==> config.mk <==
export PLATFORM = ihp-sg13g2
export DESIGN_NAME = mem_arbiter
export DESIGN_NICKNAME = d
export VERILOG_FILES = /design/src/rtl/mem_arb_pkg.sv /design/src/rtl/arb_pick.sv /design/src/rtl/mem_arbiter.sv
export SDC_FILE = /design/constraint.sdc
export NUM_CORES = 1
export LEC_CHECK = 0
export BUFFER_PORTS_ARGS = -buffer_cell sg13g2_buf_2
export CAP_MARGIN = 20
export CORE_MARGIN = 35
export CORE_UTILIZATION = 50
export CTS_BUF_LIST = sg13g2_buf_4
export DETAILED_ROUTE_END_ITERATION = 6
export PLACE_DENSITY = 0.8
export SETUP_SLACK_MARGIN = 0.15
export SLEW_MARGIN = 10
export SYNTH_ARGS = -nofsm -noshare
export SYNTH_HDL_FRONTEND = slang
export SYNTH_HIERARCHICAL = 1
export SYNTH_SLANG_ARGS = --single-unit
==> constraint.sdc <==
create_clock -name clk -period 1.2 [get_ports clk]
set_input_delay 0.18 -clock clk [delete_from_list [all_inputs] [get_ports clk]]
set_output_delay 0.18 -clock clk [all_outputs]
set_load 0.01 [all_outputs]
==> src/rtl/mem_arb_pkg.sv <==
// Shared types and constants for the fetch/data memory arbiter.
// Build option ARB_ROUND_ROBIN_EN (see arb_pick) selects the contention policy.
package mem_arb_pkg;

    typedef enum logic [1:0] {
        IDLE = 2'd0,
        BUSY = 2'd1,
        RESP = 2'd2
    } state_t;

    typedef enum logic {
        OWN_IF = 1'b0,
        OWN_DM = 1'b1
    } owner_t;

    localparam logic [31:0] WORD_ADDR_MASK = 32'hFFFF_FFFC;

endpackage

==> src/rtl/arb_pick.sv <==
// Combinational owner selection between fetch and data requesters.
// ARB_ROUND_ROBIN_EN defined: alternate on contention; undefined: data side always wins.
module arb_pick
    import mem_arb_pkg::*;
(
    input  logic if_req,
    input  logic dm_req,
    input  logic last_grant,
    output logic grant,
    output logic any_req
);

    assign any_req = if_req | dm_req;

`ifdef ARB_ROUND_ROBIN_EN
    // On contention the requester that did not win last time gets the grant.
    always_comb begin
        grant = OWN_IF;
        if (if_req && dm_req) begin
            grant = (last_grant == OWN_IF) ? OWN_DM : OWN_IF;
        end else if (dm_req) begin
            grant = OWN_DM;
        end
    end
`else
    logic unused_last_grant;

    assign unused_last_grant = last_grant;
    assign grant             = dm_req ? OWN_DM : OWN_IF;
`endif

endmodule

==> src/rtl/mem_arbiter.sv <==
// Two-requester arbiter in front of a single-port memory, one transaction at a time.
// Contention policy is chosen by ARB_ROUND_ROBIN_EN inside arb_pick.
module mem_arbiter
    import mem_arb_pkg::*;
(
    input  logic        clk,
    input  logic        rst_n,

    input  logic        if_req,
    input  logic [31:0] if_addr,
    output logic [31:0] if_rdata,
    output logic        if_ready,
    output logic        if_err,

    input  logic        dm_req,
    input  logic        dm_we,
    input  logic [31:0] dm_addr,
    input  logic [31:0] dm_wdata,
    output logic [31:0] dm_rdata,
    output logic        dm_ready,
    output logic        dm_err,

    output logic        mem_req,
    output logic        mem_we,
    output logic [31:0] mem_addr,
    output logic [31:0] mem_wdata,
    input  logic [31:0] mem_rdata,
    input  logic        mem_ack
);

    state_t      state;
    state_t      state_next;
    owner_t      owner;
    logic        last_grant;
    logic        grant;
    logic        any_req;
    logic [31:0] sel_addr;
    logic        sel_misaligned;
    logic [31:0] lat_addr;
    logic [31:0] lat_wdata;
    logic        lat_we;
    logic        lat_err;

    arb_pick u_pick (
        .if_req     (if_req),
        .dm_req     (dm_req),
        .last_grant (last_grant),
        .grant      (grant),
        .any_req    (any_req)
    );

    assign sel_addr       = (grant == OWN_DM) ? dm_addr : if_addr;
    assign sel_misaligned = (sel_addr[1:0] != 2'b00);

    always_ff @(posedge clk or negedge rst_n) begin
        if (!rst_n) begin
            state <= IDLE;
        end else begin
            state <= state_next;
        end
    end

    // Misaligned requests skip the memory entirely and answer with an error.
    always_comb begin
        state_next = state;
        mem_req    = 1'b0;
        mem_we     = 1'b0;
        mem_addr   = 32'h0;
        mem_wdata  = 32'h0;
        if_ready   = 1'b0;
        if_err     = 1'b0;
        dm_ready   = 1'b0;
        dm_err     = 1'b0;
        case (state)
            IDLE: begin
                if (any_req) begin
                    state_next = sel_misaligned ? RESP : BUSY;
                end
            end
            BUSY: begin
                mem_req   = 1'b1;
                mem_we    = lat_we;
                mem_addr  = lat_addr;
                mem_wdata = lat_wdata;
                if (mem_ack) begin
                    state_next = RESP;
                end
            end
            RESP: begin
                state_next = IDLE;
                if (owner == OWN_DM) begin
                    dm_ready = 1'b1;
                    dm_err   = lat_err;
                end else begin
                    if_ready = 1'b1;
                    if_err   = lat_err;
                end
            end
            default: begin
                state_next = IDLE;
            end
        endcase
    end

    // Grant-time latch of the owner's request, plus read-data capture on completion.
    always_ff @(posedge clk or negedge rst_n) begin
        if (!rst_n) begin
            owner      <= OWN_IF;
            last_grant <= OWN_IF;
            lat_addr   <= 32'h0;
            lat_wdata  <= 32'h0;
            lat_we     <= 1'b0;
            lat_err    <= 1'b0;
            if_rdata   <= 32'h0;
            dm_rdata   <= 32'h0;
        end else begin
            if (state == IDLE && any_req) begin
                owner      <= owner_t'(grant);
                last_grant <= grant;
                lat_addr   <= sel_addr & WORD_ADDR_MASK;
                lat_wdata  <= (grant == OWN_DM) ? dm_wdata : 32'h0;
                lat_we     <= (grant == OWN_DM) && dm_we && !sel_misaligned;
                lat_err    <= sel_misaligned;
            end
            if (state == BUSY && mem_ack && !lat_we) begin
                if (owner == OWN_DM) begin
                    dm_rdata <= mem_rdata;
                end else begin
                    if_rdata <= mem_rdata;
                end
            end
        end
    end

endmodule

==> results by group, run 1 <==
STA
  – Max-fanout violation count: 1
  – Worst clock skew: 16.28 ps
  – Fin. max-slew vios: 0
  – Final hold violations: 0
  – Worst rel slew slack: 0.9079
  – RSZ-0062 raised after global routing: true
  – Tcrit/Tclk final: 1.100
  – Final critical-path required period: roughly 1300 ps
  – Final setup fails: between 60 and 70
  – Worst Tran Pin Value: roughly 230 ps
  – Final WS setup: -120.0 ps
  – Fmax: approximately 760 MHz

Layout
  – Nets: between 900 and 1000
  – Proportion of layout cells with a drive suffix above 1: 0.4387
  – # diodes: 0
  – Area grow syn2layout: 45.90%
  – Fillers: 802
  – Non-filler instance count after layout: 857

CTS
  – Clock Tree Root: buf_4
  – Clock buffer depth: 3
  – Skew-Pair Late Insertion Delay: 390 ps
  – CTS buffer count: 49
  – TritonCTS clock tree: done
  – Sink Count: 131
  – Clk pin slew, worst setup/hold paths: around 40 ps
  – H-tree depth: 5

Die
  – Die width: around 220 µm
  – Number of core rows: 38
  – Num tapcells: 0
  – Full die area: ~47000 µm²
  – Initial Utilization: 0.5100
  – # IOs: ~270
  – Die extent in y: ~220 µm
  – CORE AREA: about 21000 µm²

Synth
  – Synth area leaders: dfrbpq_1, mux2_1, and2_1
  – Distinct cell type count after synthesis: 20
  – Syn_area_per_cell: ~24 µm²
  – Synth Instances: between 400 and 500
  – Synth area leader: dfrbpq_1
  – Synth top cells by count: mux2_1, dfrbpq_1, and2_1
  – Mapped Area: ~11000 µm²
  – Synth top area share: 0.5984
  – Most frequent cell after synthesis: mux2_1
  – Yosys warning count: 4
  – Register bit total from synthesis: 131
  – Part of the Yosys area used for sequential elements: 0.5984
  – Most used DFF post-synth: dfrbpq_1

Critical path
  – Crit-path slowest cell: dfrbpq_2
  – CP max FO: 6
  – FF-to-FF path depth: 6
  – Crit Path Class: reg -> out
  – RR Endpoint: if_rdata[5]
  – Reg2Reg Setup Slack: about 60 ps
  – Slowest stage delay, CP: 190 ps
  – Delay-heaviest family, CP: buffers and inverters
  – Startpoint class of the critical path: flop
  – Critical Path RT: approximately 1000 ps
  – Critical-path cell list: nor2b_2, buf_8, buf_2, and2_1, buf_8
  – Crit. End Element: output port
  – Worst path most repeated cell: buf_8
  – Arr. time, crit path: 1140 ps
  – Buf+Inv Stages, Crit Path: 3
  – Origin of the critical flop-to-flop path: state[0]

Routing
  – Number of vias per cell: 5.593
  – Vias: between 4000 and 5000
  – WL final: about 32 mm
  – WL Metal3: roughly 15 mm
  – DRT antenna net count: 0
  – WL Metal4: about 240 µm
  – DRC violation count after routing: 0
  – DR top layer: Metal4
  – Pre-Repair DR Iteration Count: 4
  – DR iter-0 viols: approximately 240
  – Wire length on Metal2: between 15 and 20 mm
  – Avg WL per Cell: around 38 µm

Place
  – Placed cells: roughly 750
  – IO buf count: 265
  – Setup WS pre-CTS: between 30 and 40 ps
  – HPWL Detailed: between 20 and 25 mm
  – Gpl congestion: 0.6236

Pwr
  – Power per cell area: 997.3 nW/µm²
  – Leak: 503.1 nW
  – Peak VDD IR: 11.31 mV
  – Total power: between 0.015 and 0.02 W

GRT
  – Total grt overflow: 0
  – Largest net degree at the start of global routing: 17
  – First-pass GRT wire length: 45.69 mm
  – Initial antenna violation count: 0
  – Vias in the first global route: ~5300
  – GRT Total Usage: 0.08864

Status
  – Failing checks: fanout limit, setup timing
  – Result of the run: finished with violations

Min path
  – Worst hold path cell count: 3
  – WHS Endpoint: lat_wdata[16]
  – Worst min-delay path class: in -> reg
  – Hold_sp: dm_wdata[16]

Flow run
  – Max-Cap Viols: 0
stage by stage:
step                hold slack (ps)  TNS (ps)  utilization  cell area, µm²
CTS                          0.2160     -6530       0.7348           15450
global placement              306.9         0       0.6462           13590
floorplan                     277.0         0            -           10730
detailed placement            309.0         0       0.6462           13590
global route                  30.27    -10850       0.7441           15650
finish                        63.17     -6049       0.7441           15650
logic make-up (layout without fill, tap and decap cells):
group | count (synthesis) | count (layout) | share of synthesized area
other | 1 | 2 | 0.0006767
buffers and inverters | 32 | 449 | 0.03197
AO/OA/AOI/OAI | 4 | 4 | 0.003722
AND/OR/NAND/NOR | 112 | 112 | 0.09626
multiplexers | 159 | 159 | 0.2690
flip-flops | 131 | 131 | 0.5984
report_power, final:
group          internal, W  total [W]  switching (W)
sequential         0.00832    0.00900       0.000678
combinational      0.00237    0.00395        0.00158
clock              0.00149    0.00265        0.00116
worst register-to-register path, stage by stage (launching register included):
cell and delay, ps:
dfrbpq_2 190, buf_1 110, nand3b_1 180, nor3_2 150
buf_8 130, buf_8 90, mux2_1 170
flip-flops by register name (all words and copies together) (netlist names):
| register | count |
|---|---|
| dm_rdata | 32 |
| if_rdata | 32 |
| lat_wdata | 32 |
| lat_addr | 30 |
| state | 2 |
| last_grant | 1 |
| lat_err | 1 |
| lat_we | 1 |
layout make-up:
cell class | instances | area [µm²] | area share
Sequential cell | 131 | 6421 | 0.4104
Timing Repair Buffer | 396 | 4512 | 0.2884
Multi-Input combinational cell | 275 | 3966 | 0.2535
Clock buffer | 49 | 711.2 | 0.04545
Clock inverter | 3 | 16.33 | 0.001044
Tie cell | 2 | 14.52 | 0.0009276
Inverter | 1 | 5.443 | 0.0003479
cell usage in the layout (no fill, tap or decap):
master         netlist  routed
nand2_1              1       1
a21oi_1              1       1
and3_1               1       1
buf_8                6      40
a21o_1               1       1
nand3b_1             1       1
nand2b_1             1       1
and2_1             100      99
nor2b_2              0       2
dfrbpq_1           131     129
buf_16               0       4
or2_1                1       1
nor3_1               1       1
buf_4                0      55
and2_2               0       1
o21ai_1              2       2
dlygate4sd3_1        0      33
dfrbpq_2             0       2
mux2_1             159     159
nor3_2               2       2
tielo                1       2
buf_1               17      43
nor2_1               2       2
buf_2                8     270
inv_1                1       4
how the worst max path moves through the flow:
stage,start,end,slack (ps),depth (start not counted)
3_3_place_gp,mem_ack,dm_rdata[5],80,6
6_report,state[0],mem_wdata[21],-120,5
2_1_floorplan,state[1],dm_rdata[10],180,4
4_1_cts,state[0],mem_addr[4],-120,5
5_1_grt,state[0],mem_wdata[12],-190,5
3_5_place_dp,mem_ack,if_rdata[21],40,6
layer usage:
layer	GRT usage	vias up
Metal1	-	2437
Metal2	0.2049	2298
Metal3	0.1544	58
Metal4	0	0
Metal5	0	-
what timing repair did:
action / CTS / global route
gates cloned: 0 / 0
hold endpoints to repair: 50 / 5
endpoints found under the setup margin: 149 / 184
pin swaps: 9 / 5
setup buffers: 17 / 2
hold buffers: 30 / 3
gates resized for setup: 72 / 10
No activity file was read; power rests on OpenSTA's default activity.
==> inputs of run 2 (changes only) <==
--- a/config.mk
+++ b/config.mk
@@ -16,5 +16,4 @@
 export SLEW_MARGIN = 10
 export SYNTH_ARGS = -nofsm -noshare
 export SYNTH_HDL_FRONTEND = slang
-export SYNTH_HIERARCHICAL = 1
 export SYNTH_SLANG_ARGS = --single-unit
==> results by group, run 2 <==
CTS
  – Skew-Pair Late Insertion Delay: 380 ps (about the same)
  – TritonCTS clock tree: done
  – Sink Count: 131 (unchanged)
  – CTS buffer count: 49 (unchanged)
  – Clock Tree Root: buf_4
  – Clock buffer depth: 3 (unchanged)
  – Clk pin slew, worst setup/hold paths: 30 ps (about the same)
  – H-tree depth: 5 (unchanged)

Routing
  – Avg WL per Cell: 37.40 µm (-0.68%)
  – Wire length on Metal2: 18.03 mm (+8.8%)
  – Vias: 5292 (+10%)
  – DRT antenna net count: 0 (unchanged)
  – WL final: 34.89 mm (+8.1%)
  – DR iter-0 viols: 345 (+43%)
  – DRC violation count after routing: 0 (unchanged)
  – Pre-Repair DR Iteration Count: 4 (unchanged)
  – WL Metal4: 729 µm (+210%)
  – Number of vias per cell: 5.672 (+1.4%)
  – WL Metal3: 16.14 mm (+4.4%)

Synth
  – Register bit total from synthesis: 131 (unchanged)
  – Synth area leader: dfrbpq_1
  – Synth top cells by count: dfrbpq_1, mux2_1, and2_1
  – Yosys warning count: 1 (-3)
  – Synth Instances: 476 (+8.4%)
  – Part of the Yosys area used for sequential elements: 0.6018 (+0.003462)
  – Synth top area share: 0.6018 (+0.003462)
  – Synth area leaders: dfrbpq_1, mux2_1, and2_1
  – Distinct cell type count after synthesis: 20 (unchanged)
  – Syn_area_per_cell: 22.40 µm² (-8.3%)
  – Most used DFF post-synth: dfrbpq_1
  – Mapped Area: 10660 µm² (-0.58%)
  – Most frequent cell after synthesis: dfrbpq_1

Die
  – Die width: 216.0 µm (-0.19%)
  – Number of core rows: 37 (-2.6%)
  – Num tapcells: 0 (unchanged)
  – Die extent in y: 216.0 µm (-0.19%)
  – Initial Utilization: 0.5225 (+0.01248)
  – # IOs: 268 (unchanged)
  – Full die area: 46670 µm² (-0.39%)
  – CORE AREA: 20410 µm² (-3.0%)

Layout
  – Non-filler instance count after layout: 933 (+8.9%)
  – Commonest non-fill, non-tap cells in the layout: buf_2, dfrbpq_1, mux2_1
  – Top Registers: dm_rdata x32, if_rdata x32, lat_wdata x32
  – Proportion of layout cells with a drive suffix above 1: 0.4126 (-0.02609)
  – Leading cell type in the layout, fill and taps excluded: buf_2
  – Fillers: 704 (-12%)
  – Area grow syn2layout: 52.42%
  – Layout Utilization: 0.7964 (+0.05232)
  – # diodes: 0 (unchanged)
  – Final instance area: 16250 µm² (+3.9%)
  – Nets: 1066 (+7.7%)

STA
  – Fin. max-slew vios: 0 (unchanged)
  – Final critical-path required period: 1322 ps (+1.467 ps)
  – Max-fanout violation count: 1 (unchanged)
  – Final setup fails: 76 (+19%)
  – Tcrit/Tclk final: 1.101 (+0.001222)
  – RSZ-0062 raised after global routing: true
  – Final WS setup: -121.5 ps (-1.467 ps)
  – Worst Tran Pin Value: 245.0 ps (+14.00 ps)
  – Worst rel slew slack: 0.9023 (-0.005584)
  – Fmax: 756.7 MHz (-0.11%)
  – Final hold violations: 0 (unchanged)
  – Worst clock skew: 19.33 ps (+3.052 ps)
  – Hold WS: 6.274 ps (-56.90 ps)

Critical path
  – Origin of the critical flop-to-flop path: state[0]
  – Critical Path End: mem_addr[24]
  – Crit path depth: 5 (unchanged)
  – RR Endpoint: lat_addr[27]
  – Slowest stage delay, CP: 190 ps (about the same)
  – Crit. End Element: output port
  – Reg2Reg Setup Slack: -20 ps (-80 ps)
  – Critical-path cell list: nor2b_2, buf_8, buf_16, and2_1, buf_2
  – Startpoint class of the critical path: flop
  – Crit-path slowest cell: dfrbpq_2
  – Buf+Inv Stages, Crit Path: 3 (unchanged)
  – CP max FO: 7 (+1)
  – Crit Path Class: reg -> out
  – Delay-heaviest family, CP: buffers and inverters
  – FF-to-FF path depth: 8 (+2)
  – Critical Path RT: 1020 ps (about the same)
  – Arr. time, crit path: 1140 ps (about the same)
  – Critical Path Start: state[0]

GRT
  – Metal3 Track Usage GR: 0.1551 (+0.0007104)
  – First-pass GRT wire length: 47.08 mm (+3.0%)
  – Vias in the first global route: 5516 (+4.5%)
  – Total grt overflow: 0 (unchanged)
  – GRT Total Usage: 0.09109 (+0.002456)
  – Initial antenna violation count: 0 (unchanged)
  – GR peak layer: Metal2
  – Metal4 Use GR: 0 (unchanged)
  – Largest net degree at the start of global routing: 17 (unchanged)
  – Metal2 Usage GRT: 0.2151 (+0.01015)

Place
  – HPWL Detailed: 25.14 mm (+2.8%)
  – Gpl congestion: 0.6291 (+0.88%)
  – IO buf count: 265 (unchanged)
  – Cell area after placement: 13420 µm² (-1.3%)
  – Setup WS pre-CTS: 34.77 ps (-1.802 ps)
  – Placed cells: 787 (+4.5%)

Status
  – Result of the run: finished with violations
  – Failing checks: fanout limit, setup timing

Min path
  – Worst min-delay path class: in -> reg

Pwr
  – Peak VDD IR: 14.46 mV (+28%)
  – Leak: 443.1 nW (-12%)
  – Power per cell area: 976.3 nW/µm² (-2.1%)

Flow run
  – Max-Cap Viols: 0 (unchanged)
-- run 2: timing repair --
action	4_1_cts	5_1_grt
pin swaps	9	7
hold buffers	45	18
gates resized for setup	88	18
endpoints found under the hold margin	50	30
setup buffers	22	9
setup endpoints to repair	133	191
-- run 2: layout make-up --
| class | instances | area, µm² | area share |
|---|---|---|---|
| Inverter | 34 | 185.1 | 0.01139 |
| Sequential cell | 131 | 6421 | 0.3951 |
| Tie cell | 2 | 14.52 | 0.0008931 |
| Clock buffer | 49 | 711.2 | 0.04376 |
| Timing Repair Buffer | 438 | 5227 | 0.3216 |
| Clock inverter | 3 | 16.33 | 0.001005 |
| Multi-Input combinational cell | 276 | 3678 | 0.2263 |
-- run 2: metrics by stage --
step	power, W	setup TNS, ps
floorplan	0.01059	0
global placement	0.01227	0
detailed placement	0.01241	0
CTS	0.01553	-6223
global route	0.01649	-12210
finish	0.01587	-6267
-- run 2: kinds of logic after synthesis --
group | share of synthesized area
flip-flops | 0.6018
multiplexers | 0.2127
AND/OR/NAND/NOR | 0.09665
buffers and inverters | 0.05428
AO/OA/AOI/OAI | 0.03386
other | 0.0006806
-- run 2: metal layers --
metal	part of all wire	vias up
Metal5	0	-
Metal4	0.021	0
Metal3	0.46	120
Metal2	0.52	2540
Metal1	-	2632
-- run 2: worst min-delay path, cell delays in order --
cell     delay [ps]
buf_2            60
nand3_1          40
o21ai_1          50
-- run 2: how the worst min path moves through the flow --
stage             startpoint            end  cells past startpoint
3_3_place_gp   lat_wdata[17]  lat_wdata[17]                      2
6_report         dm_wdata[7]   lat_wdata[7]                      3
3_5_place_dp   lat_wdata[27]  lat_wdata[27]                      2
2_1_floorplan          rst_n    dm_rdata[0]                      0
4_1_cts        mem_rdata[28]   if_rdata[28]                      2
5_1_grt          dm_wdata[7]   lat_wdata[7]                      3
-- run 2: report_power, final --
group	switching [W]	total, W	internal, W
sequential	0.000679	0.00899	0.00831
clock	0.00120	0.00269	0.00149
combinational	0.00180	0.00418	0.00239
==> inputs of run 3 (changes only) <==
--- a/config.mk
+++ b/config.mk
@@ -12,7 +12,6 @@
 export CTS_BUF_LIST = sg13g2_buf_4
 export DETAILED_ROUTE_END_ITERATION = 6
 export PLACE_DENSITY = 0.8
-export SETUP_SLACK_MARGIN = 0.15
 export SLEW_MARGIN = 10
 export SYNTH_ARGS = -nofsm -noshare
 export SYNTH_HDL_FRONTEND = slang
==> results by group, run 3 (synthesis gave the netlist of run 2 again) <==
Pwr
  – Power per cell area: 974.2 nW/µm² (-0.21%)
  – Leak: 449.4 nW (+1.4%)
  – Total power: 0.01552 W (-2.2%)
  – Peak VDD IR: 8.667 mV (-40%)

Status
  – Result of the run: finished with violations
  – Failing checks: fanout limit, setup timing

Place
  – HPWL Detailed: 25.14 mm (unchanged)
  – IO buf count: 265 (unchanged)
  – Gpl congestion: 0.6291 (unchanged)
  – Cell area after placement: 13420 µm² (unchanged)

Critical path
  – Buf+Inv Stages, Crit Path: 3 (unchanged)
  – Worst path most repeated cell: buf_8
  – Crit. End Element: output port
  – Critical-path cell list: nor2b_2, buf_8, buf_8, and2_1, buf_2
  – Slowest stage delay, CP: 190 ps (about the same)
  – Critical Path RT: 1020 ps (about the same)
  – Arr. time, crit path: 1120 ps (-20 ps)
  – Delay-heaviest family, CP: buffers and inverters
  – Crit Path Class: reg -> out
  – Critical Path End: mem_addr[21]
  – Critical Path Start: state[0]
  – CP max FO: 5 (-2)
  – Crit-path slowest cell: dfrbpq_2
  – Reg2Reg Setup Slack: 20 ps (+40 ps)
  – Crit path depth: 5 (unchanged)
  – Origin of the critical flop-to-flop path: state[0]
  – RR Endpoint: dm_rdata[26]
  – FF-to-FF path depth: 7 (-1)
  – Startpoint class of the critical path: flop

Die
  – CORE AREA: 20410 µm² (unchanged)
  – Num tapcells: 0 (unchanged)
  – Initial Utilization: 0.5225 (unchanged)
  – Die extent in y: 216.0 µm (unchanged)
  – Full die area: 46670 µm² (unchanged)
  – # IOs: 268 (unchanged)
  – Number of core rows: 37 (unchanged)
  – Die width: 216.0 µm (unchanged)

Layout
  – Nets: 1056 (-0.94%)
  – Top Registers: dm_rdata x32, if_rdata x32, lat_wdata x32
  – Fillers: 744 (+5.7%)
  – Multi-input gate area: 3678 µm² (unchanged)
  – Layout Utilization: 0.7804 (-0.01600)
  – Register Area: 6421 µm² (unchanged)
  – # diodes: 0 (unchanged)
  – Proportion of layout cells with a drive suffix above 1: 0.3976 (-0.01503)
  – Area grow syn2layout: 49.36%
  – Commonest non-fill, non-tap cells in the layout: buf_2, dfrbpq_1, mux2_1
  – Final instance area: 15930 µm² (-2.0%)
  – Leading cell type in the layout, fill and taps excluded: buf_2

STA
  – Fmax: 768.9 MHz (+1.6%)
  – Worst Tran Pin Value: 235.3 ps (-9.735 ps)
  – Final hold violations: 0 (unchanged)
  – Worst rel slew slack: 0.9062 (+0.003883)
  – Tcrit/Tclk final: 1.084 (-0.01748)
  – Final setup fails: 63 (-17%)
  – Max-fanout violation count: 1 (unchanged)
  – Final critical-path required period: 1301 ps (-20.98 ps)
  – Final WS setup: -100.5 ps (+20.98 ps)
  – RSZ-0062 raised after global routing: true
  – Worst clock skew: 17.44 ps (-1.893 ps)
  – Fin. max-slew vios: 0 (unchanged)

GRT
  – Initial antenna violation count: 0 (unchanged)
  – Total grt overflow: 0 (unchanged)
  – First-pass GRT wire length: 45.92 mm (-2.5%)
  – Largest net degree at the start of global routing: 17 (unchanged)
  – GRT Total Usage: 0.08886 (-0.002237)
  – Vias in the first global route: 5422 (-1.7%)

CTS
  – Clock Tree Root: buf_4
  – Clk pin slew, worst setup/hold paths: 40 ps (about the same)
  – Clock buffer depth: 3 (unchanged)
  – TritonCTS clock tree: done
  – CTS buffer count: 49 (unchanged)
  – Sink Count: 131 (unchanged)
  – H-tree depth: 5 (unchanged)
  – Skew-Pair Late Insertion Delay: 370 ps (about the same)

Min path
  – Hold_sp: if_req
  – Worst min-delay path class: in -> reg

Routing
  – Avg WL per Cell: 36.34 µm (-2.8%)
  – DRC violation count after routing: 0 (unchanged)
  – DRT antenna net count: 0 (unchanged)
  – DR iter-0 viols: 399 (+16%)
  – Pre-Repair DR Iteration Count: 4 (unchanged)
  – Vias: 5193 (-1.9%)
  – Number of vias per cell: 5.626 (-0.81%)
  – WL final: 33.54 mm (-3.9%)

Flow run
  – Max-Cap Viols: 0 (unchanged)
run 3: cell types whose count changed in the layout (fill, tap and decap cells not counted), sizes merged:
cell / before / now
buf: 424 / 411
dlygate4sd3: 63 / 66
run 3: final cells by class:
cell class	instances	area share
inverters	34	0.01162
clock buffers	49	0.04466
repair buffers	428	0.3077
flip-flops and latches	131	0.4032
clock inverters	3	0.001025
multi-input cells	276	0.2309
tie cells	2	0.0009114
run 3: stage by stage:
step	cells	hold WS [ps]	worst slack (ps)	setup TNS [ps]
floorplan	477	275.6	183.7	0
global placement	787	286.6	64.51	0
detailed placement	787	287.6	34.77	0
CTS	889	0.4246	-112.4	-6138
global route	923	19.78	-166.7	-9679
finish	923	48.31	-100.5	-4828
run 3: tightest hold or removal path, cell delays in order:
cell and delay (ps):
buf_2 70, a21oi_1 60, a21o_1 70
run 3: worst min path at each step:
stage                     depth (start not counted)  slack [ps]             to
after detailed placement                          2         290  lat_wdata[27]
after global routing                              3          20          owner
after floorplan                                   0         280    dm_rdata[0]
after CTS                                         2         0.4   if_rdata[28]
after global placement                            2         290  lat_wdata[17]
final                                             3          50          owner
run 3: what timing repair did:
action                     in CTS  in global routing
resized for setup              43                 28
setup buffers                   6                 12
setup endpoints to repair      66                137
hold buffers                   44                 22
gates cloned                    0                  0
hold endpoints to repair       49                 40
pin swaps                       6                  3
run 3: layer usage:
layer   global-route usage  part of all wire  wire length [µm]  vias up
Metal5                   0                 0                 0        -
Metal2              0.2063              0.51             17020     2447
Metal1                   -                 -                 -     2608
Metal4           0.0009990             0.028               936        0
Metal3              0.1532              0.46             15580      138
run 3: report_power, final:
| part | total (W) | internal [W] | switching, W |
|---|---|---|---|
| combinational | 0.00390 | 0.00221 | 0.00169 |
| sequential | 0.00894 | 0.00831 | 0.000630 |
| clock | 0.00267 | 0.00149 | 0.00118 |
